The PDK used here is ASAP7 with modified .lib files: the timing, capacitance and power values were changed, while the .lef, .gds and wire RC files are unchanged. All results below are for the modified .lib, and differ from what the original PDK gives.

==> src/rtl/lcd_pkg.sv <==
// Shared definitions for the character-LCD write path.
// Holds the HD44780 command bytes, the arbiter FSM state encoding, the bus
// transfer phase encoding and small helpers that build command bytes.
package lcd_pkg;

    localparam logic [7:0] LCD_CMD_FUNCSET = 8'h38;
    localparam logic [7:0] LCD_CMD_DISPON  = 8'h0C;
    localparam logic [7:0] LCD_CMD_ENTRY   = 8'h06;
    localparam logic [7:0] LCD_CMD_CLEAR   = 8'h01;
    localparam logic [7:0] LCD_CMD_DDRAM   = 8'h80;
    localparam logic [7:0] LCD_ROW1_BASE   = 8'h40;

    // Arbiter FSM states
    localparam logic [1:0] ST_INIT_XFER = 2'd0;
    localparam logic [1:0] ST_IDLE      = 2'd1;
    localparam logic [1:0] ST_ADDR_XFER = 2'd2;
    localparam logic [1:0] ST_DATA_XFER = 2'd3;

    // Bus transfer phases
    localparam logic [1:0] PH_IDLE  = 2'd0;
    localparam logic [1:0] PH_SETUP = 2'd1;
    localparam logic [1:0] PH_PULSE = 2'd2;
    localparam logic [1:0] PH_HOLD  = 2'd3;

    // Set-DDRAM-address command for a {row, col[3:0]} position
    function automatic logic [7:0] ddram_cmd(input logic [4:0] pos);
        ddram_cmd = LCD_CMD_DDRAM | (pos[4] ? LCD_ROW1_BASE : 8'h00) | {4'h0, pos[3:0]};
    endfunction

    // Power-up command list, issued in index order
    function automatic logic [7:0] init_cmd(input logic [1:0] idx);
        case (idx)
            2'd0:    init_cmd = LCD_CMD_FUNCSET;
            2'd1:    init_cmd = LCD_CMD_DISPON;
            2'd2:    init_cmd = LCD_CMD_ENTRY;
            2'd3:    init_cmd = LCD_CMD_CLEAR;
            default: init_cmd = LCD_CMD_FUNCSET;
        endcase
    endfunction

endpackage

==> src/rtl/lcd_write_arbiter_if.sv <==
// Client request handshake plus LCD bus bundle.
//   req/pos/char/ack x2 : single-character write requests from two clients
//   init_done           : power-up sequence finished
//   LCD_E/RS/RW/DATA    : character-LCD bus
// master = client side (drives requests, observes the bus), slave = arbiter.
interface lcd_write_arbiter_if;
    logic       req0;
    logic [4:0] pos0;
    logic [7:0] char0;
    logic       ack0;
    logic       req1;
    logic [4:0] pos1;
    logic [7:0] char1;
    logic       ack1;
    logic       init_done;
    logic       LCD_E;
    logic       LCD_RS;
    logic       LCD_RW;
    logic [7:0] LCD_DATA;

    modport master (
        output req0, pos0, char0, req1, pos1, char1,
        input  ack0, ack1, init_done, LCD_E, LCD_RS, LCD_RW, LCD_DATA
    );

    modport slave (
        input  req0, pos0, char0, req1, pos1, char1,
        output ack0, ack1, init_done, LCD_E, LCD_RS, LCD_RW, LCD_DATA
    );
endinterface

==> src/rtl/lcd_bus_xfer.sv <==
// One LCD bus transfer: SETUP (E low), PULSE (E high), HOLD (E low).
//   start_i/rs_i/data_i : launch a transfer (accepted when ready_o is high)
//   clear_wait_i        : use the long post-pulse wait (clear command)
//   lcd_e_o/rs_o/data_o : registered LCD bus outputs
//   ready_o             : idle, or in the last HOLD cycle (back-to-back start)
//   done_o              : last HOLD cycle of the current transfer
module lcd_bus_xfer
    import lcd_pkg::*;
#(
    parameter int unsigned SETUP_CYC    = 1,
    parameter int unsigned E_CYC        = 2,
    parameter int unsigned WAIT_CYC     = 4,
    parameter int unsigned CLR_WAIT_CYC = 16
) (
    input  logic       clk,
    input  logic       resetn,
    input  logic       start_i,
    input  logic       rs_i,
    input  logic [7:0] data_i,
    input  logic       clear_wait_i,
    output logic       lcd_e_o,
    output logic       lcd_rs_o,
    output logic [7:0] lcd_data_o,
    output logic       ready_o,
    output logic       done_o
);
    // Down-counters load N-1 so each phase lasts exactly N cycles
    localparam logic [7:0] SETUP_LD = 8'(SETUP_CYC - 1);
    localparam logic [7:0] E_LD     = 8'(E_CYC - 1);
    localparam logic [7:0] WAIT_LD  = 8'(WAIT_CYC - 1);
    localparam logic [7:0] CLR_LD   = 8'(CLR_WAIT_CYC - 1);

    logic [1:0] phase_q, phase_d;
    logic [7:0] cnt_q, cnt_d;
    logic       e_q, e_d;
    logic       rs_q, rs_d;
    logic [7:0] data_q, data_d;
    logic       clr_q, clr_d;
    logic       done_s;

    assign done_s     = (phase_q == PH_HOLD) && (cnt_q == 8'd0);
    assign done_o     = done_s;
    assign ready_o    = (phase_q == PH_IDLE) || done_s;
    assign lcd_e_o    = e_q;
    assign lcd_rs_o   = rs_q;
    assign lcd_data_o = data_q;

    // Phase sequencing and per-phase cycle counting
    always_comb begin
        phase_d = phase_q;
        cnt_d   = cnt_q;
        e_d     = e_q;
        rs_d    = rs_q;
        data_d  = data_q;
        clr_d   = clr_q;
        if (start_i && ((phase_q == PH_IDLE) || done_s)) begin
            phase_d = PH_SETUP;
            cnt_d   = SETUP_LD;
            e_d     = 1'b0;
            rs_d    = rs_i;
            data_d  = data_i;
            clr_d   = clear_wait_i;
        end else begin
            case (phase_q)
                PH_IDLE: begin
                    e_d = 1'b0;
                end
                PH_SETUP: begin
                    if (cnt_q == 8'd0) begin
                        phase_d = PH_PULSE;
                        cnt_d   = E_LD;
                        e_d     = 1'b1;
                    end else begin
                        cnt_d = cnt_q - 8'd1;
                    end
                end
                PH_PULSE: begin
                    if (cnt_q == 8'd0) begin
                        phase_d = PH_HOLD;
                        cnt_d   = clr_q ? CLR_LD : WAIT_LD;
                        e_d     = 1'b0;
                    end else begin
                        cnt_d = cnt_q - 8'd1;
                    end
                end
                PH_HOLD: begin
                    if (cnt_q == 8'd0) begin
                        phase_d = PH_IDLE;
                    end else begin
                        cnt_d = cnt_q - 8'd1;
                    end
                end
                default: begin
                    phase_d = PH_IDLE;
                    e_d     = 1'b0;
                end
            endcase
        end
    end

    // Transfer state and bus output registers
    always_ff @(posedge clk or negedge resetn) begin
        if (!resetn) begin
            phase_q <= PH_IDLE;
            cnt_q   <= 8'd0;
            e_q     <= 1'b0;
            rs_q    <= 1'b0;
            data_q  <= 8'h00;
            clr_q   <= 1'b0;
        end else begin
            phase_q <= phase_d;
            cnt_q   <= cnt_d;
            e_q     <= e_d;
            rs_q    <= rs_d;
            data_q  <= data_d;
            clr_q   <= clr_d;
        end
    end

endmodule

==> src/rtl/lcd_write_arbiter.sv <==
// Sole owner of the character-LCD bus. Runs the HD44780 power-up sequence,
// then round-robin arbitrates single-character writes from two clients and
// turns each into an optional set-DDRAM-address command plus a data write.
//   clk, resetn : clock, asynchronous active-low reset
//   bus (slave) : client handshakes, init_done and the LCD bus
module lcd_write_arbiter
    import lcd_pkg::*;
#(
    parameter int unsigned SETUP_CYC    = 1,
    parameter int unsigned E_CYC        = 2,
    parameter int unsigned WAIT_CYC     = 4,
    parameter int unsigned CLR_WAIT_CYC = 16
) (
    input  logic                clk,
    input  logic                resetn,
    lcd_write_arbiter_if.slave  bus
);
    logic [1:0] state_q, state_d;
    logic [2:0] init_idx_q, init_idx_d;
    logic       init_done_q, init_done_d;
    logic       ack0_q, ack0_d;
    logic       ack1_q, ack1_d;
    logic       last_grant_q, last_grant_d;
    logic [4:0] pos_q, pos_d;
    logic [7:0] char_q, char_d;
    logic [4:0] cursor_q, cursor_d;
    logic       cursor_valid_q, cursor_valid_d;

    logic       grant1_s;
    logic [4:0] sel_pos_s;
    logic [7:0] sel_char_s;
    logic       start_s, rs_s, clear_wait_s;
    logic [7:0] data_s;
    logic       xfer_ready_s, xfer_done_s;
    logic       lcd_e_s, lcd_rs_s;
    logic [7:0] lcd_data_s;

    // On a tie, client 1 wins only if client 0 was served last
    assign grant1_s   = bus.req1 & (~bus.req0 | ~last_grant_q);
    assign sel_pos_s  = grant1_s ? bus.pos1  : bus.pos0;
    assign sel_char_s = grant1_s ? bus.char1 : bus.char0;

    lcd_bus_xfer #(
        .SETUP_CYC    (SETUP_CYC),
        .E_CYC        (E_CYC),
        .WAIT_CYC     (WAIT_CYC),
        .CLR_WAIT_CYC (CLR_WAIT_CYC)
    ) u_xfer (
        .clk          (clk),
        .resetn       (resetn),
        .start_i      (start_s),
        .rs_i         (rs_s),
        .data_i       (data_s),
        .clear_wait_i (clear_wait_s),
        .lcd_e_o      (lcd_e_s),
        .lcd_rs_o     (lcd_rs_s),
        .lcd_data_o   (lcd_data_s),
        .ready_o      (xfer_ready_s),
        .done_o       (xfer_done_s)
    );

    assign bus.LCD_E     = lcd_e_s;
    assign bus.LCD_RS    = lcd_rs_s;
    assign bus.LCD_DATA  = lcd_data_s;
    assign bus.LCD_RW    = 1'b0;
    assign bus.ack0      = ack0_q;
    assign bus.ack1      = ack1_q;
    assign bus.init_done = init_done_q;

    // Arbiter FSM: init sequencing, grant decision, cursor tracking
    always_comb begin
        state_d        = state_q;
        init_idx_d     = init_idx_q;
        init_done_d    = init_done_q;
        ack0_d         = 1'b0;
        ack1_d         = 1'b0;
        last_grant_d   = last_grant_q;
        pos_d          = pos_q;
        char_d         = char_q;
        cursor_d       = cursor_q;
        cursor_valid_d = cursor_valid_q;
        start_s        = 1'b0;
        rs_s           = 1'b0;
        data_s         = 8'h00;
        clear_wait_s   = 1'b0;
        case (state_q)
            ST_INIT_XFER: begin
                if (xfer_ready_s) begin
                    if (init_idx_q == 3'd4) begin
                        // Clear has finished: home position is known
                        state_d        = ST_IDLE;
                        init_done_d    = 1'b1;
                        cursor_d       = 5'd0;
                        cursor_valid_d = 1'b1;
                    end else begin
                        start_s      = 1'b1;
                        data_s       = init_cmd(init_idx_q[1:0]);
                        clear_wait_s = (init_idx_q == 3'd3);
                        init_idx_d   = init_idx_q + 3'd1;
                    end
                end else begin
                    state_d = ST_INIT_XFER;
                end
            end
            ST_IDLE: begin
                if (bus.req0 || bus.req1) begin
                    ack0_d       = ~grant1_s;
                    ack1_d       = grant1_s;
                    last_grant_d = grant1_s;
                    pos_d        = sel_pos_s;
                    char_d       = sel_char_s;
                    start_s      = 1'b1;
                    if (cursor_valid_q && (sel_pos_s == cursor_q)) begin
                        rs_s    = 1'b1;
                        data_s  = sel_char_s;
                        state_d = ST_DATA_XFER;
                    end else begin
                        data_s  = ddram_cmd(sel_pos_s);
                        state_d = ST_ADDR_XFER;
                    end
                end else begin
                    state_d = ST_IDLE;
                end
            end
            ST_ADDR_XFER: begin
                if (xfer_done_s) begin
                    start_s = 1'b1;
                    rs_s    = 1'b1;
                    data_s  = char_q;
                    state_d = ST_DATA_XFER;
                end else begin
                    state_d = ST_ADDR_XFER;
                end
            end
            ST_DATA_XFER: begin
                if (xfer_done_s) begin
                    state_d = ST_IDLE;
                    // The controller does not wrap into the other row, so the
                    // cursor position after column 15 is treated as unknown
                    if (pos_q[3:0] == 4'hF) begin
                        cursor_valid_d = 1'b0;
                    end else begin
                        cursor_d       = {pos_q[4], pos_q[3:0] + 4'h1};
                        cursor_valid_d = 1'b1;
                    end
                end else begin
                    state_d = ST_DATA_XFER;
                end
            end
            default: begin
                state_d = ST_INIT_XFER;
            end
        endcase
    end

    // Arbiter state registers
    always_ff @(posedge clk or negedge resetn) begin
        if (!resetn) begin
            state_q        <= ST_INIT_XFER;
            init_idx_q     <= 3'd0;
            init_done_q    <= 1'b0;
            ack0_q         <= 1'b0;
            ack1_q         <= 1'b0;
            last_grant_q   <= 1'b1;
            pos_q          <= 5'd0;
            char_q         <= 8'h00;
            cursor_q       <= 5'd0;
            cursor_valid_q <= 1'b0;
        end else begin
            state_q        <= state_d;
            init_idx_q     <= init_idx_d;
            init_done_q    <= init_done_d;
            ack0_q         <= ack0_d;
            ack1_q         <= ack1_d;
            last_grant_q   <= last_grant_d;
            pos_q          <= pos_d;
            char_q         <= char_d;
            cursor_q       <= cursor_d;
            cursor_valid_q <= cursor_valid_d;
        end
    end

endmodule

==> src/flat_wrapper.sv <==
// flat-port wrapper written by rule: the top's interface ports become plain ports
module lcd_write_arbiter_flat import lcd_pkg::*;
#(
    parameter int unsigned SETUP_CYC    = 1,
    parameter int unsigned E_CYC        = 2,
    parameter int unsigned WAIT_CYC     = 4,
    parameter int unsigned CLR_WAIT_CYC = 16
)
  (clk, resetn, bus_req0, bus_pos0, bus_char0, bus_req1, bus_pos1, bus_char1, bus_ack0, bus_ack1, bus_init_done, bus_LCD_E, bus_LCD_RS, bus_LCD_RW, bus_LCD_DATA);
  lcd_write_arbiter_if bus_i ();
  input  logic clk;
  input  logic resetn;
  input wire logic [$bits(bus_i.req0)-1:0] bus_req0;
  input wire logic [$bits(bus_i.pos0)-1:0] bus_pos0;
  input wire logic [$bits(bus_i.char0)-1:0] bus_char0;
  input wire logic [$bits(bus_i.req1)-1:0] bus_req1;
  input wire logic [$bits(bus_i.pos1)-1:0] bus_pos1;
  input wire logic [$bits(bus_i.char1)-1:0] bus_char1;
  output wire logic [$bits(bus_i.ack0)-1:0] bus_ack0;
  output wire logic [$bits(bus_i.ack1)-1:0] bus_ack1;
  output wire logic [$bits(bus_i.init_done)-1:0] bus_init_done;
  output wire logic [$bits(bus_i.LCD_E)-1:0] bus_LCD_E;
  output wire logic [$bits(bus_i.LCD_RS)-1:0] bus_LCD_RS;
  output wire logic [$bits(bus_i.LCD_RW)-1:0] bus_LCD_RW;
  output wire logic [$bits(bus_i.LCD_DATA)-1:0] bus_LCD_DATA;
  assign bus_i.req0 = bus_req0;
  assign bus_i.pos0 = bus_pos0;
  assign bus_i.char0 = bus_char0;
  assign bus_i.req1 = bus_req1;
  assign bus_i.pos1 = bus_pos1;
  assign bus_i.char1 = bus_char1;
  assign bus_ack0 = bus_i.ack0;
  assign bus_ack1 = bus_i.ack1;
  assign bus_init_done = bus_i.init_done;
  assign bus_LCD_E = bus_i.LCD_E;
  assign bus_LCD_RS = bus_i.LCD_RS;
  assign bus_LCD_RW = bus_i.LCD_RW;
  assign bus_LCD_DATA = bus_i.LCD_DATA;
  lcd_write_arbiter #(.SETUP_CYC(SETUP_CYC), .E_CYC(E_CYC), .WAIT_CYC(WAIT_CYC), .CLR_WAIT_CYC(CLR_WAIT_CYC)) u_core (.clk(clk), .resetn(resetn), .bus(bus_i));
endmodule
==> config.mk <==
export PLATFORM = asap7
export DESIGN_NAME = lcd_write_arbiter_flat
export DESIGN_NICKNAME = d
export VERILOG_FILES = /design/src/rtl/lcd_pkg.sv /design/src/rtl/lcd_write_arbiter_if.sv /design/src/rtl/lcd_bus_xfer.sv /design/src/rtl/lcd_write_arbiter.sv /design/src/flat_wrapper.sv
export SDC_FILE = /design/constraint.sdc
export NUM_CORES = 1
export LEC_CHECK = 0
export ABC_AREA = 1
export BUFFER_PORTS_ARGS = -buffer_cell BUFx2_ASAP7_75t_R
export CORE_ASPECT_RATIO = 1.25
export CORE_MARGIN = 0.75
export CORE_UTILIZATION = 60
export CORNER = TC
export CTS_BUF_LIST = BUFx4_ASAP7_75t_R BUFx8_ASAP7_75t_R
export CTS_CLUSTER_DIAMETER = 25
export CTS_CLUSTER_SIZE = 24
export DETAILED_ROUTE_END_ITERATION = 7
export PLACE_DENSITY = 0.9
export SETUP_SLACK_MARGIN = 15.0
export SLEW_MARGIN = 20
export SYNTH_ARGS = -nofsm -noshare
export SYNTH_HDL_FRONTEND = slang
export SYNTH_SLANG_ARGS = --single-unit
export TC_NLDM_LIB_FILES = /design/modified/asap7sc7p5t_AO_RVT_TT_nldm_211120.lib /design/modified/asap7sc7p5t_INVBUF_RVT_TT_nldm_220122.lib /design/modified/asap7sc7p5t_OA_RVT_TT_nldm_211120.lib /design/modified/asap7sc7p5t_SIMPLE_RVT_TT_nldm_211120.lib /design/modified/asap7sc7p5t_SEQ_RVT_TT_nldm_220123.lib
==> constraint.sdc <==
# times in ps, capacitances in fF
create_clock -name clk -period 320 [get_ports clk]
set_clock_uncertainty 10 [all_clocks]
set_input_delay 16 -clock clk [delete_from_list [all_inputs] [get_ports clk]]
set_output_delay 16 -clock clk [all_outputs]
set_load 2 [all_outputs]
==> asap7_excerpts/config.mk <==
# Some lines of asap7/config.mk
# The design's config.mk overrides what is set with ?=.
export DONT_USE_CELLS          = *x1p*_ASAP7* *xp*_ASAP7*
export DONT_USE_CELLS          += SDF* ICG*
export IO_PLACER_H             ?= M4
export IO_PLACER_V             ?= M5
export MIN_ROUTING_LAYER       ?= M2
export MIN_CLK_ROUTING_LAYER   ?= M4
export MAX_ROUTING_LAYER       ?= M7
==> asap7_excerpts/tech.lef <==
# Some lines of asap7/lef/asap7_tech_1x_201209.lef
LAYER M2
  TYPE ROUTING ;
  DIRECTION HORIZONTAL ;
  WIDTH 0.018 ;
  PITCH 0.045 0.036 ;
END M2
LAYER M3
  TYPE ROUTING ;
  DIRECTION VERTICAL ;
  PITCH 0.036 ;
  WIDTH 0.018 ;
END M3
LAYER M4
  TYPE ROUTING ;
  DIRECTION HORIZONTAL ;
  PITCH 0.048 ;
  WIDTH 0.024 ;
END M4
LAYER M5
  TYPE ROUTING ;
  DIRECTION VERTICAL ;
  PITCH 0.048 ;
  WIDTH 0.024 ;
END M5
LAYER M6
  TYPE ROUTING ;
  DIRECTION HORIZONTAL ;
  PITCH 0.064 ;
  WIDTH 0.032 ;
END M6
LAYER M7
  TYPE ROUTING ;
  DIRECTION VERTICAL ;
  PITCH 0.064 ;
  WIDTH 0.032 ;
  TYPE ROUTING ;
  DIRECTION VERTICAL ;
END M7
# Some lines of asap7/lef/asap7sc7p5t_28_R_1x_220121a.lef
SITE asap7sc7p5t
  CLASS CORE ;
  SIZE 0.054 BY 0.270 ;
END asap7sc7p5t
==> asap7_excerpts/setRC.tcl <==
# Some lines of asap7/setRC.tcl
# kohm/um and fF/um, for estimates until the routed wires are extracted.
set_layer_rc -layer M2 -resistance 4.62311E-02 -capacitance 1.84542E-01
set_layer_rc -layer M3 -resistance 3.63251E-02 -capacitance 1.53955E-01
set_layer_rc -layer M4 -resistance 2.03083E-02 -capacitance 1.89434E-01
set_layer_rc -layer M5 -resistance 1.93005E-02 -capacitance 1.71593E-01
set_layer_rc -layer M6 -resistance 1.18619E-02 -capacitance 1.76146E-01
set_layer_rc -layer M7 -resistance 1.25311E-02 -capacitance 1.47030E-01
set_wire_rc -signal -resistance 3.23151E-02 -capacitance 1.73323E-01
set_wire_rc -clock -resistance 5.13971E-02 -capacitance 1.44549E-01
==> asap7_excerpts/modified/cells.lib <==
/* modified .lib: these are not the original PDK's values */
/* Excerpt of the modified library that the flow read. It holds, for a selection of cell families,
   the type with the most total area after synthesis of the first run. Some cells of the worst setup
   path after synthesis of the first run are included. Some of that path's arcs have their delay
   table, with only the index points near the path's slews and loads. The other tables are samples,
   cut to their first index points. Units and nominal conditions, the same in each file, are given
   once. Other cells, attributes and tables are omitted. */
/* /design/modified/asap7sc7p5t_AO_RVT_TT_nldm_211120.lib (modified) */
library (asap7sc7p5t_AO_RVT_TT_nldm_211120) {
  delay_model : table_lookup;
  capacitive_load_unit (1,ff);
  leakage_power_unit : "1pW";
  time_unit : "1ps";
  voltage_unit : "1V";
  nom_voltage : 0.7;
  lu_table_template (delay_template_7x7_x1) {
    variable_1 : input_net_transition;
    variable_2 : total_output_net_capacitance;
  }
  power_lut_template (power_template_7x7_x1) {
    variable_1 : input_transition_time;
    variable_2 : total_output_net_capacitance;
  }
  cell (AO21x1_ASAP7_75t_R) {
    area : 0.08748;
    leakage_power () {
      value : 134.68;
    }
    pin (Y) {
      direction : output;
      function : "(A1 * A2) + (B)";
      internal_power () {
        related_pin : "B";
        when : "(!A1 * !A2)";
        rise_power (power_template_7x7_x1) {
          index_1 ("5, 10");
          index_2 ("0.72, 1.44");
          values ( \
            "0.104104, 0.10828", \
            "0.0998194, 0.103759" \
          );
        }
      }
    }
    pin (A1) {
      direction : input;
      capacitance : 0.633868;
    }
    pin (A2) {
      direction : input;
      capacitance : 0.649823;
    }
    pin (B) {
      direction : input;
      capacitance : 0.65064;
    }
  }
  cell (AOI21x1_ASAP7_75t_R) {
    area : 0.11664;
    pin (Y) {
      direction : output;
      function : "(!A1 * !B) + (!A2 * !B)";
      timing () {
        related_pin : "A2";
        timing_sense : negative_unate;
        timing_type : combinational;
        cell_rise (delay_template_7x7_x1) {
          index_1 ("5, 10, 20");
          index_2 ("0.36, 0.72");
          values ( \
            "9.08076, 10.561", \
            "10.5112, 11.9734", \
            "12.8432, 14.5398" \
          );
        }
      }
    }
    pin (A1) {
      direction : input;
      capacitance : 1.26827;
    }
    pin (A2) {
      direction : input;
      capacitance : 1.09815;
    }
    pin (B) {
      direction : input;
      capacitance : 1.29318;
    }
  }
}
/* /design/modified/asap7sc7p5t_INVBUF_RVT_TT_nldm_220122.lib (modified) */
library (asap7sc7p5t_INVBUF_RVT_TT_nldm_211120) {
  lu_table_template (delay_template_7x7_x1) {
    variable_1 : input_net_transition;
    variable_2 : total_output_net_capacitance;
  }
  cell (BUFx12f_ASAP7_75t_R) {
    area : 0.26244;
    pin (Y) {
      direction : output;
      function : "A";
      timing () {
        related_pin : "A";
        timing_sense : positive_unate;
        timing_type : combinational;
        cell_fall (delay_template_7x7_x1) {
          index_1 ("20, 40");
          index_2 ("5.76, 11.52");
          values ( \
            "21.8387, 24.2205", \
            "27.8647, 30.3251" \
          );
        }
      }
    }
    pin (A) {
      direction : input;
      capacitance : 2.4366;
    }
  }
  cell (BUFx6f_ASAP7_75t_R) {
    area : 0.1458;
    leakage_power () {
      value : 388.808;
    }
    pin (Y) {
      direction : output;
      function : "A";
    }
    pin (A) {
      direction : input;
      capacitance : 1.25098;
    }
  }
  cell (INVx1_ASAP7_75t_R) {
    area : 0.04374;
    leakage_power () {
      value : 39.3923;
    }
    pin (Y) {
      direction : output;
      function : "!A";
    }
    pin (A) {
      direction : input;
      capacitance : 0.867899;
    }
  }
  cell (INVx2_ASAP7_75t_R) {
    area : 0.05832;
    pin (Y) {
      direction : output;
      function : "!A";
      timing () {
        related_pin : "A";
        timing_sense : negative_unate;
        timing_type : combinational;
        cell_rise (delay_template_7x7_x1) {
          index_1 ("10, 20");
          index_2 ("1.44, 2.88");
          values ( \
            "8.19656, 11.0755", \
            "10.96, 14.671" \
          );
        }
      }
    }
    pin (A) {
      direction : input;
      capacitance : 1.66993;
    }
  }
}
/* /design/modified/asap7sc7p5t_OA_RVT_TT_nldm_211120.lib (modified) */
library (asap7sc7p5t_OA_RVT_TT_nldm_211120) {
  lu_table_template (delay_template_7x7_x1) {
    variable_1 : input_net_transition;
    variable_2 : total_output_net_capacitance;
  }
  cell (OAI21x1_ASAP7_75t_R) {
    area : 0.11664;
    leakage_power () {
      value : 163.899;
    }
    pin (Y) {
      direction : output;
      function : "(!A1 * !A2) + (!B)";
      timing () {
        related_pin : "A1";
        timing_sense : negative_unate;
        timing_type : combinational;
        cell_rise (delay_template_7x7_x1) {
          index_1 ("5, 10, 20");
          index_2 ("0.72, 1.44");
          values ( \
            "13.3278, 17.004", \
            "15.2847, 18.9978", \
            "19.3438, 23.2497" \
          );
        }
      }
    }
    pin (A1) {
      direction : input;
      capacitance : 1.13465;
    }
    pin (A2) {
      direction : input;
      capacitance : 0.971547;
    }
    pin (B) {
      direction : input;
      capacitance : 1.2757;
    }
  }
}
/* /design/modified/asap7sc7p5t_SIMPLE_RVT_TT_nldm_211120.lib (modified) */
library (asap7sc7p5t_SIMPLE_RVT_TT_nldm_211120) {
  lu_table_template (delay_template_7x7_x1) {
    variable_1 : input_net_transition;
    variable_2 : total_output_net_capacitance;
  }
  power_lut_template (power_template_7x7_x1) {
    variable_1 : input_transition_time;
    variable_2 : total_output_net_capacitance;
  }
  cell (AND3x1_ASAP7_75t_R) {
    area : 0.08748;
    leakage_power () {
      value : 93.7068;
    }
    pin (Y) {
      direction : output;
      function : "(A * B * C)";
    }
    pin (A) {
      direction : input;
      capacitance : 0.619243;
    }
    pin (B) {
      direction : input;
      capacitance : 0.580666;
    }
    pin (C) {
      direction : input;
      capacitance : 0.579904;
    }
  }
  cell (AND3x4_ASAP7_75t_R) {
    area : 0.20412;
    pin (Y) {
      direction : output;
      function : "(A * B * C)";
      timing () {
        related_pin : "A";
        timing_sense : positive_unate;
        timing_type : combinational;
        cell_fall (delay_template_7x7_x1) {
          index_1 ("5, 10, 20");
          index_2 ("2.88, 5.76, 11.52");
          values ( \
            "16.4501, 18.8537, 22.8256", \
            "17.5948, 19.9986, 23.9721", \
            "20.1491, 22.5438, 26.5213" \
          );
        }
      }
    }
    pin (A) {
      direction : input;
      capacitance : 1.04466;
    }
    pin (B) {
      direction : input;
      capacitance : 1.00049;
    }
    pin (C) {
      direction : input;
      capacitance : 1.03403;
    }
  }
  cell (NAND2x1_ASAP7_75t_R) {
    area : 0.08748;
    leakage_power () {
      value : 101.271;
    }
    pin (Y) {
      direction : output;
      function : "(!A) + (!B)";
    }
    pin (A) {
      direction : input;
      capacitance : 1.16842;
    }
    pin (B) {
      direction : input;
      capacitance : 1.16859;
    }
  }
  cell (NAND2x2_ASAP7_75t_R) {
    area : 0.1458;
    pin (Y) {
      direction : output;
      function : "(!A) + (!B)";
      timing () {
        related_pin : "B";
        timing_sense : negative_unate;
        timing_type : combinational;
        cell_fall (delay_template_7x7_x1) {
          index_1 ("20, 40");
          index_2 ("2.88, 5.76");
          values ( \
            "11.2834, 15.199", \
            "14.5064, 19.8373" \
          );
        }
      }
    }
    pin (A) {
      direction : input;
      capacitance : 2.26802;
    }
    pin (B) {
      direction : input;
      capacitance : 2.40663;
    }
  }
  cell (NOR2x1_ASAP7_75t_R) {
    area : 0.08748;
    leakage_power () {
      value : 102.578;
    }
    pin (Y) {
      direction : output;
      function : "(!A * !B)";
      internal_power () {
        related_pin : "B";
        rise_power (power_template_7x7_x1) {
          index_1 ("5, 10, 20");
          index_2 ("0.72, 1.44");
          values ( \
            "0.166499, 0.169762", \
            "0.16122, 0.166241", \
            "0.157596, 0.160271" \
          );
        }
      }
    }
    pin (A) {
      direction : input;
      capacitance : 0.931265;
    }
    pin (B) {
      direction : input;
      capacitance : 0.945977;
    }
  }
  cell (NOR2x2_ASAP7_75t_R) {
    area : 0.1458;
    pin (Y) {
      direction : output;
      function : "(!A * !B)";
      timing () {
        related_pin : "B";
        timing_sense : negative_unate;
        timing_type : combinational;
        cell_rise (delay_template_7x7_x1) {
          index_1 ("10, 20");
          index_2 ("2.88, 5.76");
          values ( \
            "11.9723, 17.3441", \
            "14.8893, 20.2626" \
          );
        }
      }
    }
    pin (A) {
      direction : input;
      capacitance : 1.79563;
    }
    pin (B) {
      direction : input;
      capacitance : 1.90727;
    }
  }
  cell (OR2x2_ASAP7_75t_R) {
    area : 0.08748;
    leakage_power () {
      value : 190.736;
    }
    pin (Y) {
      direction : output;
      function : "(A) + (B)";
      timing () {
        related_pin : "A";
        timing_sense : positive_unate;
        timing_type : combinational;
        cell_rise (delay_template_7x7_x1) {
          index_1 ("5, 10, 20");
          index_2 ("1.44, 2.88, 5.76");
          values ( \
            "19.0639, 22.5401, 28.7585", \
            "20.8816, 24.3742, 30.5955", \
            "24.3513, 27.7988, 34.0175" \
          );
        }
      }
    }
    pin (A) {
      direction : input;
      capacitance : 0.704337;
    }
    pin (B) {
      direction : input;
      capacitance : 0.723862;
    }
  }
  cell (TIEHIx1_ASAP7_75t_R) {
    area : 0.04374;
    leakage_power () {
      value : 0.859296;
    }
    pin (H) {
      direction : output;
      function : "1";
    }
  }
  cell (XOR2x2_ASAP7_75t_R) {
    area : 0.16038;
    leakage_power () {
      value : 191.436;
    }
    pin (Y) {
      direction : output;
      function : "(A * !B) + (!A * B)";
      timing () {
        related_pin : "A";
        timing_sense : positive_unate;
        timing_type : combinational;
        when : "!B";
        cell_rise (delay_template_7x7_x1) {
          index_1 ("5, 10");
          index_2 ("1.44, 2.88");
          values ( \
            "15.6782, 18.3371", \
            "16.4992, 19.1563" \
          );
        }
      }
    }
    pin (A) {
      direction : input;
      capacitance : 0.994504;
    }
    pin (B) {
      direction : input;
      capacitance : 1.04979;
    }
  }
}
/* /design/modified/asap7sc7p5t_SEQ_RVT_TT_nldm_220123.lib (modified) */
library (asap7sc7p5t_SEQ_RVT_TT_nldm_220123) {
  lu_table_template (delay_template_7x7) {
    variable_1 : input_net_transition;
    variable_2 : total_output_net_capacitance;
  }
  power_lut_template (passive_power_template_7x1) {
    variable_1 : input_transition_time;
  }
  cell (DFFASRHQNx1_ASAP7_75t_R) {
    area : 0.37908;
    leakage_power () {
      value : 378.007;
    }
    pin (QN) {
      direction : output;
      function : "IQN";
      timing () {
        related_pin : "CLK";
        timing_sense : non_unate;
        timing_type : rising_edge;
        cell_fall (delay_template_7x7) {
          index_1 ("5, 10");
          index_2 ("1.44, 2.88, 5.76");
          values ( \
            "46.5064, 53.7729, 64.5162", \
            "47.8863, 55.1563, 65.8996" \
          );
        }
      }
    }
    pin (CLK) {
      direction : input;
      capacitance : 0.546221;
      internal_power () {
        when : "(!D * !RESETN * !SETN * !QN)";
        rise_power (passive_power_template_7x1) {
          index_1 ("5, 10, 20");
          values ( \
            "0.312406, 0.309006, 0.303297" \
          );
        }
      }
    }
    pin (D) {
      direction : input;
      capacitance : 0.662781;
    }
    pin (RESETN) {
      direction : input;
      capacitance : 0.872952;
    }
    pin (SETN) {
      direction : input;
      capacitance : 1.27375;
    }
    ff (IQN,IQNN) {
      clear : "!SETN";
      clocked_on : "CLK";
      next_state : "!D";
      preset : "!RESETN";
    }
  }
}
Results with the modified .lib:
### The excerpt's cells in the synthesized netlist of the first run

Cells by type
* DFFASRHQNx1: number 49, total area 18.575 um^2
* NOR2x1: number 51, total area 4.461 um^2
* AO21x1: number 32, total area 2.799 um^2
* AOI21x1: number 21, total area 2.449 um^2
* INVx1: number 52, total area 2.274 um^2
* AND3x1: number 25, total area 2.187 um^2
* NOR2x2: number 11, total area 1.604 um^2
* NAND2x1: number 18, total area 1.575 um^2
* XOR2x2: number 7, total area 1.123 um^2
* AND3x4: number 3, total area 0.612 um^2
* OAI21x1: number 4, total area 0.467 um^2
* BUFx6f: number 3, total area 0.437 um^2
* NAND2x2: number 3, total area 0.437 um^2
* BUFx12f: number 1, total area 0.262 um^2
* OR2x2: number 3, total area 0.262 um^2
* INVx2: number 4, total area 0.233 um^2
* TIEHIx1: number 1, total area 0.044 um^2
* other types (24): number 66, total area 7.392 um^2
* all cells: number 354, total area 47.195 um^2

### Worst setup path after synthesis of the first run, arc by arc

OpenSTA, ideal clock, no wires.

* path kind: register -> register
* clock arrival at the launching flip-flop: 0.0 ps

Arcs
* DFFASRHQNx1: arc CLK to QN, edge in and out rise to fall, input transition 0.0 ps, fanout 5, load 4.22 fF, cell delay 57.4 ps, output arrival 57.4 ps
* AND2x4: arc A to Y, edge in and out fall to fall, input transition 37.3 ps, fanout 2, load 1.95 fF, cell delay 20.7 ps, output arrival 78.1 ps
* AND3x4: arc A to Y, edge in and out fall to fall, input transition 6.3 ps, fanout 3, load 5.15 fF, cell delay 18.7 ps, output arrival 96.7 ps
* NAND3x2: arc A to Y, edge in and out fall to rise, input transition 11.1 ps, fanout 3, load 4.09 fF, cell delay 15.2 ps, output arrival 111.9 ps
* NAND2x2: arc B to Y, edge in and out rise to fall, input transition 26.6 ps, fanout 6, load 4.79 fF, cell delay 15.3 ps, output arrival 127.2 ps
* AND3x4: arc A to Y, edge in and out fall to fall, input transition 18.8 ps, fanout 5, load 6.10 fF, cell delay 22.5 ps, output arrival 149.6 ps
* INVx2: arc A to Y, edge in and out fall to rise, input transition 12.2 ps, fanout 3, load 2.29 fF, cell delay 10.6 ps, output arrival 160.2 ps
* AND2x4: arc B to Y, edge in and out rise to rise, input transition 12.9 ps, fanout 3, load 3.18 fF, cell delay 15.0 ps, output arrival 175.3 ps
* NOR2x2: arc B to Y, edge in and out rise to fall, input transition 8.6 ps, fanout 2, load 3.69 fF, cell delay 11.7 ps, output arrival 186.9 ps
* BUFx12f: arc A to Y, edge in and out fall to fall, input transition 20.6 ps, fanout 10, load 8.82 fF, cell delay 23.3 ps, output arrival 210.2 ps
* NOR2x2: arc B to Y, edge in and out fall to rise, input transition 10.8 ps, fanout 5, load 4.25 fF, cell delay 14.8 ps, output arrival 225.0 ps
* NAND2x1: arc B to Y, edge in and out rise to fall, input transition 23.5 ps, fanout 1, load 1.10 fF, cell delay 10.5 ps, output arrival 235.4 ps
* AOI21x1: arc A2 to Y, edge in and out fall to rise, input transition 12.0 ps, fanout 1, load 0.66 fF, cell delay 12.2 ps, output arrival 247.7 ps

* data arrival time: 247.7 ps
* data required time: 291.6 ps
* slack: 43.9 ps

Results with the modified .lib:
==> summary.txt, run 1 <==
Placed design
  • Port Buffers: 42
  • Placed Area: between 50 and 60 um^2
  • Final Wtd Congestion: 0.530
  • DPL Wire Length: between 600 and 700 um

STA
  • Worst Tran Pin Value: approximately 110 ps
  • Fmax: around 3.4 GHz
  • Final setup violation count: 0
  • Final cycle utilization of the critical path: 0.908
  • Worst slew margin: 0.643
  • Fin. Hold Viols: 0
  • Setup TNS: 0 ps
  • Final Critical Period: 291 ps
  • Final Max Tran Viols: 0
  • RSZ-0062 raised after global routing: no

Synth
  • Avg Inst Size Synth: 0.133 um^2
  • Sequential fraction of the synthesis area: 0.394
  • Distinct cells, synth: 41
  • Post-synth ARST share: 1.00
  • Synthesized area: between 40 and 50 um^2
  • Ys Warns: 1
  • Syn Inst Count: between 300 and 400
  • Count of state elements after synthesis: 49
  • Post-synth top flop: DFFASRHQNx1

CTS
  • Clk slew on worst S/H paths: 30 ps
  • Clock Tree Root: BUFx4
  • H-tree level count: 2
  • TritonCTS clock tree: done
  • CTS max path bufs: 2
  • CTS sink count: 49
  • Clock Latency Late Sink: ~60 ps
  • Post_cts resized: 0
  • Cts bufs inserted: 5

Layout
  • Final net count: 496
  • Commonest non-fill, non-tap cell in the layout: BUFx2
  • Multi-input gate area: 24.6 um^2
  • P&R area growth vs syn: 18.3%
  • Register Area: 18.6 um^2
  • Fraction of layout instances using a drive strength above 1: 0.316
  • Final Instance Area: between 50 and 60 um^2
  • Filler cell count: between 300 and 400
  • Most frequent cells in the layout: BUFx2 (55), INVx1 (52), NOR2x1 (52)
  • Antenna cells: 0

Worst setup path
  • CP Capture Type: register
  • Internal reg-to-reg setup slack: between 20 and 30 ps
  • Setup CP Type: reg -> reg
  • Worst Path Max Fanout: 8
  • Startpoint Class: register
  • Critical Path AT: around 330 ps
  • Worst Path Required: 356 ps

Run status
  • Status: finished, final reports clean

Floorplanning
  • Initial core utilization: 0.616
  • Die height: 11.4 um
  • Die area: roughly 110 um^2
  • FP Rows: 36
  • I/O pin cnt: 44
  • Core ar.: about 77 um^2
  • Die X: 9.43 um

Route
  • DR DRC count: 0
  • Via density: about 6.2
  • Iter 0 DRT Violations: 51
  • DR pass1 iterations: 4
  • Post-route ant nets: 0
  • Wirelength per Cell: roughly 1.6 um
  • Routed WL: between 800 and 900 um
  • Total number of vias: approximately 3,300

Job
  • Max-Cap Viols: 0

Global routing
  • Largest net degree at the start of global routing: 29
  • GRT Residual Overflow: 0
  • Vias in the first global route: 3,175
  • Total GRT Usage: 0.0978
  • First-pass GRT wire length: ~1400 um

Hold path
  • HP Class: in -> reg

Power
  • Pleak: 42.7 nW
  • Peak supply drop: between 0.004 and 0.005 V
  • Power Density: 16,700 nW/um^2
per-layer routing:
| layer | vias to the layer above | GRT usage | wire [um] |
|---|---|---|---|
| M6 | 0 | 0 | 0 |
| M5 | 0 | 0.0264 | 29 |
| M1 | 1281 | - | - |
| M3 | 225 | 0.213 | 466 |
| M4 | 42 | 0.0199 | 71 |
| M2 | 1789 | 0.215 | 280 |
| M7 | - | 0 | 0 |
logic make-up after synthesis:
kind of cell | synth area share
AND/OR/NAND/NOR | 0.327
AO/OA/AOI/OAI | 0.151
buffers and inverters | 0.0846
flip-flops | 0.394
XOR/XNOR | 0.0414
other | 0.00185
registers in the layout, indices dropped and copies added (netlist names), 2 cells and up:
register / count
u_core.cursor_q: 5
u_core.u_xfer.phase_q: 2
u_core.init_idx_q: 3
u_core.state_q: 2
u_core.u_xfer.cnt_q: 8
u_core.u_xfer.lcd_data_o: 8
u_core.pos_q: 5
u_core.char_q: 8
final timing paths:
path / startpoint / end / depth (start not counted)
hold reg to reg: u_core.bus.init_done / u_core.bus.init_done / 1
setup reg to reg: u_core.u_xfer.cnt_q[0] / u_core.cursor_q[2] / 11
setup / recovery: u_core.u_xfer.cnt_q[0] / u_core.cursor_q[2] / 11
hold / removal: bus_char1[4] / u_core.char_q[4] / 5
min in group asynchronous: resetn / u_core.bus.ack0 / 5
max in group asynchronous: resetn / u_core.last_grant_q / 5
metrics by stage:
step | hold slack (ps) | worst slack (ps) | util | total power [W] | cells
after global placement | 34.9 | 29.7 | 0.705 | 0.000835 | 515
final | 1.24 | 29.5 | 0.729 | 0.000934 | 537
after floorplan | -15.3 | 43.9 | - | 0.000773 | 402
after global routing | 0.791 | 20.4 | 0.729 | 0.000968 | 537
after detailed placement | 34.9 | 22.5 | 0.705 | 0.000846 | 515
after CTS | 0.318 | 19.1 | 0.724 | 0.000931 | 533
area by class of cell:
cell class | instances | area share
multi-input cells | 235 | 0.441
flip-flops and latches | 49 | 0.333
repair buffers | 68 | 0.0932
inverters | 57 | 0.0462
tie cells | 50 | 0.0392
well taps | 72 | 0.0376
clock buffers | 5 | 0.00914
clock inverters | 1 | 0.00104
synthesized netlist by cell type, types with 4 or more instances:
cell,count,area [um^2]
NOR2x1,51,4.46
AND2x2,20,1.75
INVx1,52,2.27
NOR2x2,11,1.60
AO21x1,32,2.80
INVx2,4,0.233
OAI21x1,4,0.467
XOR2x2,7,1.12
AND2x4,5,0.729
AOI21x1,21,2.45
AND3x1,25,2.19
NAND2x1,18,1.57
DFFASRHQNx1,49,18.6
AO21x2,4,0.408
what timing repair did:
| action | 4_1_cts | 5_1_grt |
|---|---|---|
| setup endpoints to repair | 0 | 7 |
| endpoints found under the hold margin | 29 | 1 |
| hold buffers | 12 | 1 |
| setup buffers | 0 | 2 |
critical path, stage by stage (launching register included):
cell and delay [ps]:
DFFASRHQNx1 55, AND2x4 18, AND3x4 19, NAND3x2 16
NAND2x2 16, AND2x4 18, NAND2x2 11, OAI21x1 27
INVx2 26, NOR2x2 25, AND2x2 21, NOR2x2 8
where the power goes:
part	leakage, nW	total (W)	internal, W	switching, W
clock	0.606	0.0000853	0.0000254	0.0000600
sequential	10.6	0.000378	0.000318	0.0000595
combinational	31.5	0.000471	0.000198	0.000273
total	42.7	0.000934	0.000542	0.000392
Note: power is estimated with default switching activity, not from simulation.
==> run 2, diff against run 1 <==
Settings changed: REMOVE_ABC_BUFFERS from default to 1, TNS_END_PERCENT from default to 50.
Results with the modified .lib:
==> summary.txt, run 2 (synthesized netlist as in run 1, its figures left out) <==
Route
  • M2 WL: 282 um (+0.71%)
  • Via density: 6.06 (-2.5%)
  • DR WL M4: 80 um (+13%)
  • M3 WL: 461 um (-1.1%)
  • Iter 0 DRT Violations: 54 (+5.9%)
  • Post-route ant nets: 0 (unchanged)
  • DR pass1 iterations: 4 (unchanged)
  • DR DRC count: 0 (unchanged)
  • Total number of vias: 3,266 (-2.1%)
  • Routed WL: 855 um (+0.83%)
  • Wirelength per Cell: 1.59 um (+0.45%)

Worst setup path
  • Crit-path most repeated cell: NOR2x1
  • Critical path's largest stage delay: 52 ps (-3 ps)
  • Crit path max-delay family: simple AND/OR/NAND/NOR gates
  • Slowest CP cell: DFFASRHQNx1
  • Setup CP Type: reg -> reg
  • Worst-path cell chain: INVx2 -> NAND2x2 -> AND3x1 -> NOR2x1 -> INVx1 -> NAND2x1 -> AND3x1 -> NAND2x1 -> NOR2x1 -> NOR2x1 -> NOR2x1 -> AOI21x1
  • Worst Path Required: 355 ps (about the same)
  • Worst Path Max Fanout: 17 (+9)
  • Crit path buffers/inverters: 2 (+1)
  • CP Capture Type: register
  • Critical Path AT: 330 ps (+4 ps)
  • Startpoint Class: register

STA
  • Fin. Hold Viols: 0 (unchanged)
  • Worst Tran Pin Value: 118 ps (+3.76 ps)
  • Worst slew margin: 0.631 (-0.0117)
  • Worst setup margin: 24.7 ps (-4.76 ps)
  • RSZ-0062 raised after global routing: yes
  • Fmax: 3.39 GHz (-1.6%)
  • Final Critical Period: 295 ps (+4.76 ps)
  • Final setup violation count: 0 (unchanged)
  • Final Max Tran Viols: 0 (unchanged)
  • Final cycle utilization of the critical path: 0.923 (+0.0149)
  • Setup TNS: 0 ps (unchanged)
  • Hold Slack: 2.27 ps (+1.03 ps)

Floorplanning
  • Die X: 9.43 um (unchanged)
  • Die height: 11.4 um (unchanged)
  • Core ar.: 76.6 um^2 (unchanged)
  • Die area: 108 um^2 (unchanged)
  • I/O pin cnt: 44 (unchanged)
  • FP Rows: 36 (unchanged)
  • Initial core utilization: 0.616 (unchanged)

CTS
  • Clk slew on worst S/H paths: 28 ps (-2 ps)
  • CTS sink count: 49 (unchanged)
  • CTS max path bufs: 2 (unchanged)
  • Clock Tree Root: BUFx4
  • TritonCTS clock tree: done
  • Cts bufs inserted: 5 (unchanged)
  • Post_cts resized: 0 (unchanged)
  • Clock Latency Late Sink: 60 ps (about the same)
  • H-tree level count: 2 (unchanged)
  • Postcts setup bufs: 0 (unchanged)

Placed design
  • Placed cell count: 517 (+0.39%)
  • Port Buffers: 42 (unchanged)
  • DPL Wire Length: 651 um (-2.3%)
  • Placed Area: 54.2 um^2 (+0.32%)
  • Pre-CTS setup slack: 21.9 ps (-0.648 ps)
  • Final Wtd Congestion: 0.570 (+7.5%)

Layout
  • Fin cells: 539 (+0.37%)
  • P&R area growth vs syn: 18.6%
  • Commonest non-fill, non-tap cell in the layout: BUFx2
  • Filler cell count: 384 (-1.5%)
  • Antenna cells: 0 (unchanged)
  • Fraction of layout instances using a drive strength above 1: 0.319 (+0.00293)
  • Final Instance Area: 56.0 um^2 (+0.26%)
  • Most frequent cells in the layout: BUFx2 (57), INVx1 (52), NOR2x1 (52)
  • Final net count: 498 (+0.40%)

Job
  • Max-Cap Viols: 0 (unchanged)

Hold path
  • HP Class: in -> reg

Power
  • Pleak: 42.9 nW (+0.32%)
  • Power Density: 16,700 nW/um^2 (about the same)
  • Peak supply drop: 0.00364 V (-12%)

Global routing
  • GRT Residual Overflow: 0 (unchanged)
  • Total GRT Usage: 0.0988 (+0.00101)
  • Vias in the first global route: 3,058 (-3.7%)
  • Largest net degree at the start of global routing: 27 (-6.9%)
  • First-pass GRT wire length: 1360 um (-1.7%)

Run status
  • Status: finished, final reports clean
-- run 2: worst paths after layout --
path                                            from                           to  slack, ps  cells after the start
max in group asynchronous                     resetn     u_core.u_xfer.phase_q[1]        227                      5
worst max-delay path             u_core.last_grant_q  u_core.u_xfer.lcd_data_o[0]         25                     12
worst max register to register   u_core.last_grant_q  u_core.u_xfer.lcd_data_o[0]         25                     12
worst min register to register  u_core.bus.init_done         u_core.bus.init_done         37                      1
min in group asynchronous                     resetn          u_core.last_grant_q         14                      5
worst min-delay path                    bus_char1[3]             u_core.char_q[3]          2                      4
-- run 2: per-stage QoR --
step                power [W]   util
floorplan            0.000758      -
CTS                  0.000934  0.729
global placement     0.000838  0.708
detailed placement   0.000848  0.708
global route         0.000968  0.731
finish               0.000937  0.731
-- run 2: power breakdown --
| part | switching (W) | internal [W] | total (W) |
|---|---|---|---|
| Clock | 0.0000609 | 0.0000254 | 0.0000863 |
| Sequential | 0.0000572 | 0.000318 | 0.000375 |
| Combinational | 0.000276 | 0.000199 | 0.000476 |
-- run 2: repair_timing --
item	in CTS	in global routing
hold buffers	14	1
endpoints found under the hold margin	30	1
setup endpoints to repair	0	6
-- run 2: routing by layer --
metal  part of all wire  global-route usage  vias up
M7                    0                   0        -
M6                    0                   0        0
M5                0.035              0.0313        0
M4                0.094              0.0230       35
M3                 0.54               0.209      195
M2                 0.33               0.218     1750
M1                    -                   -     1286
-- run 2: tightest hold or removal path, stage by stage --
cell and delay (ps):
BUFx2 15, AND3x1 11, AO21x1 20, AO21x1 22
-- run 2: final cells by class --
cell class              instances  area (um^2)  share of cell area
clock buffers                   5        0.510             0.00911
repair buffers                 70         5.35              0.0956
clock inverters                 1       0.0583             0.00104
inverters                      57         2.58              0.0461
flip-flops and latches         49         18.6               0.332
multi-input cells             235         24.6               0.440
well taps                      72         2.10              0.0375
tie cells                      50         2.19              0.0391
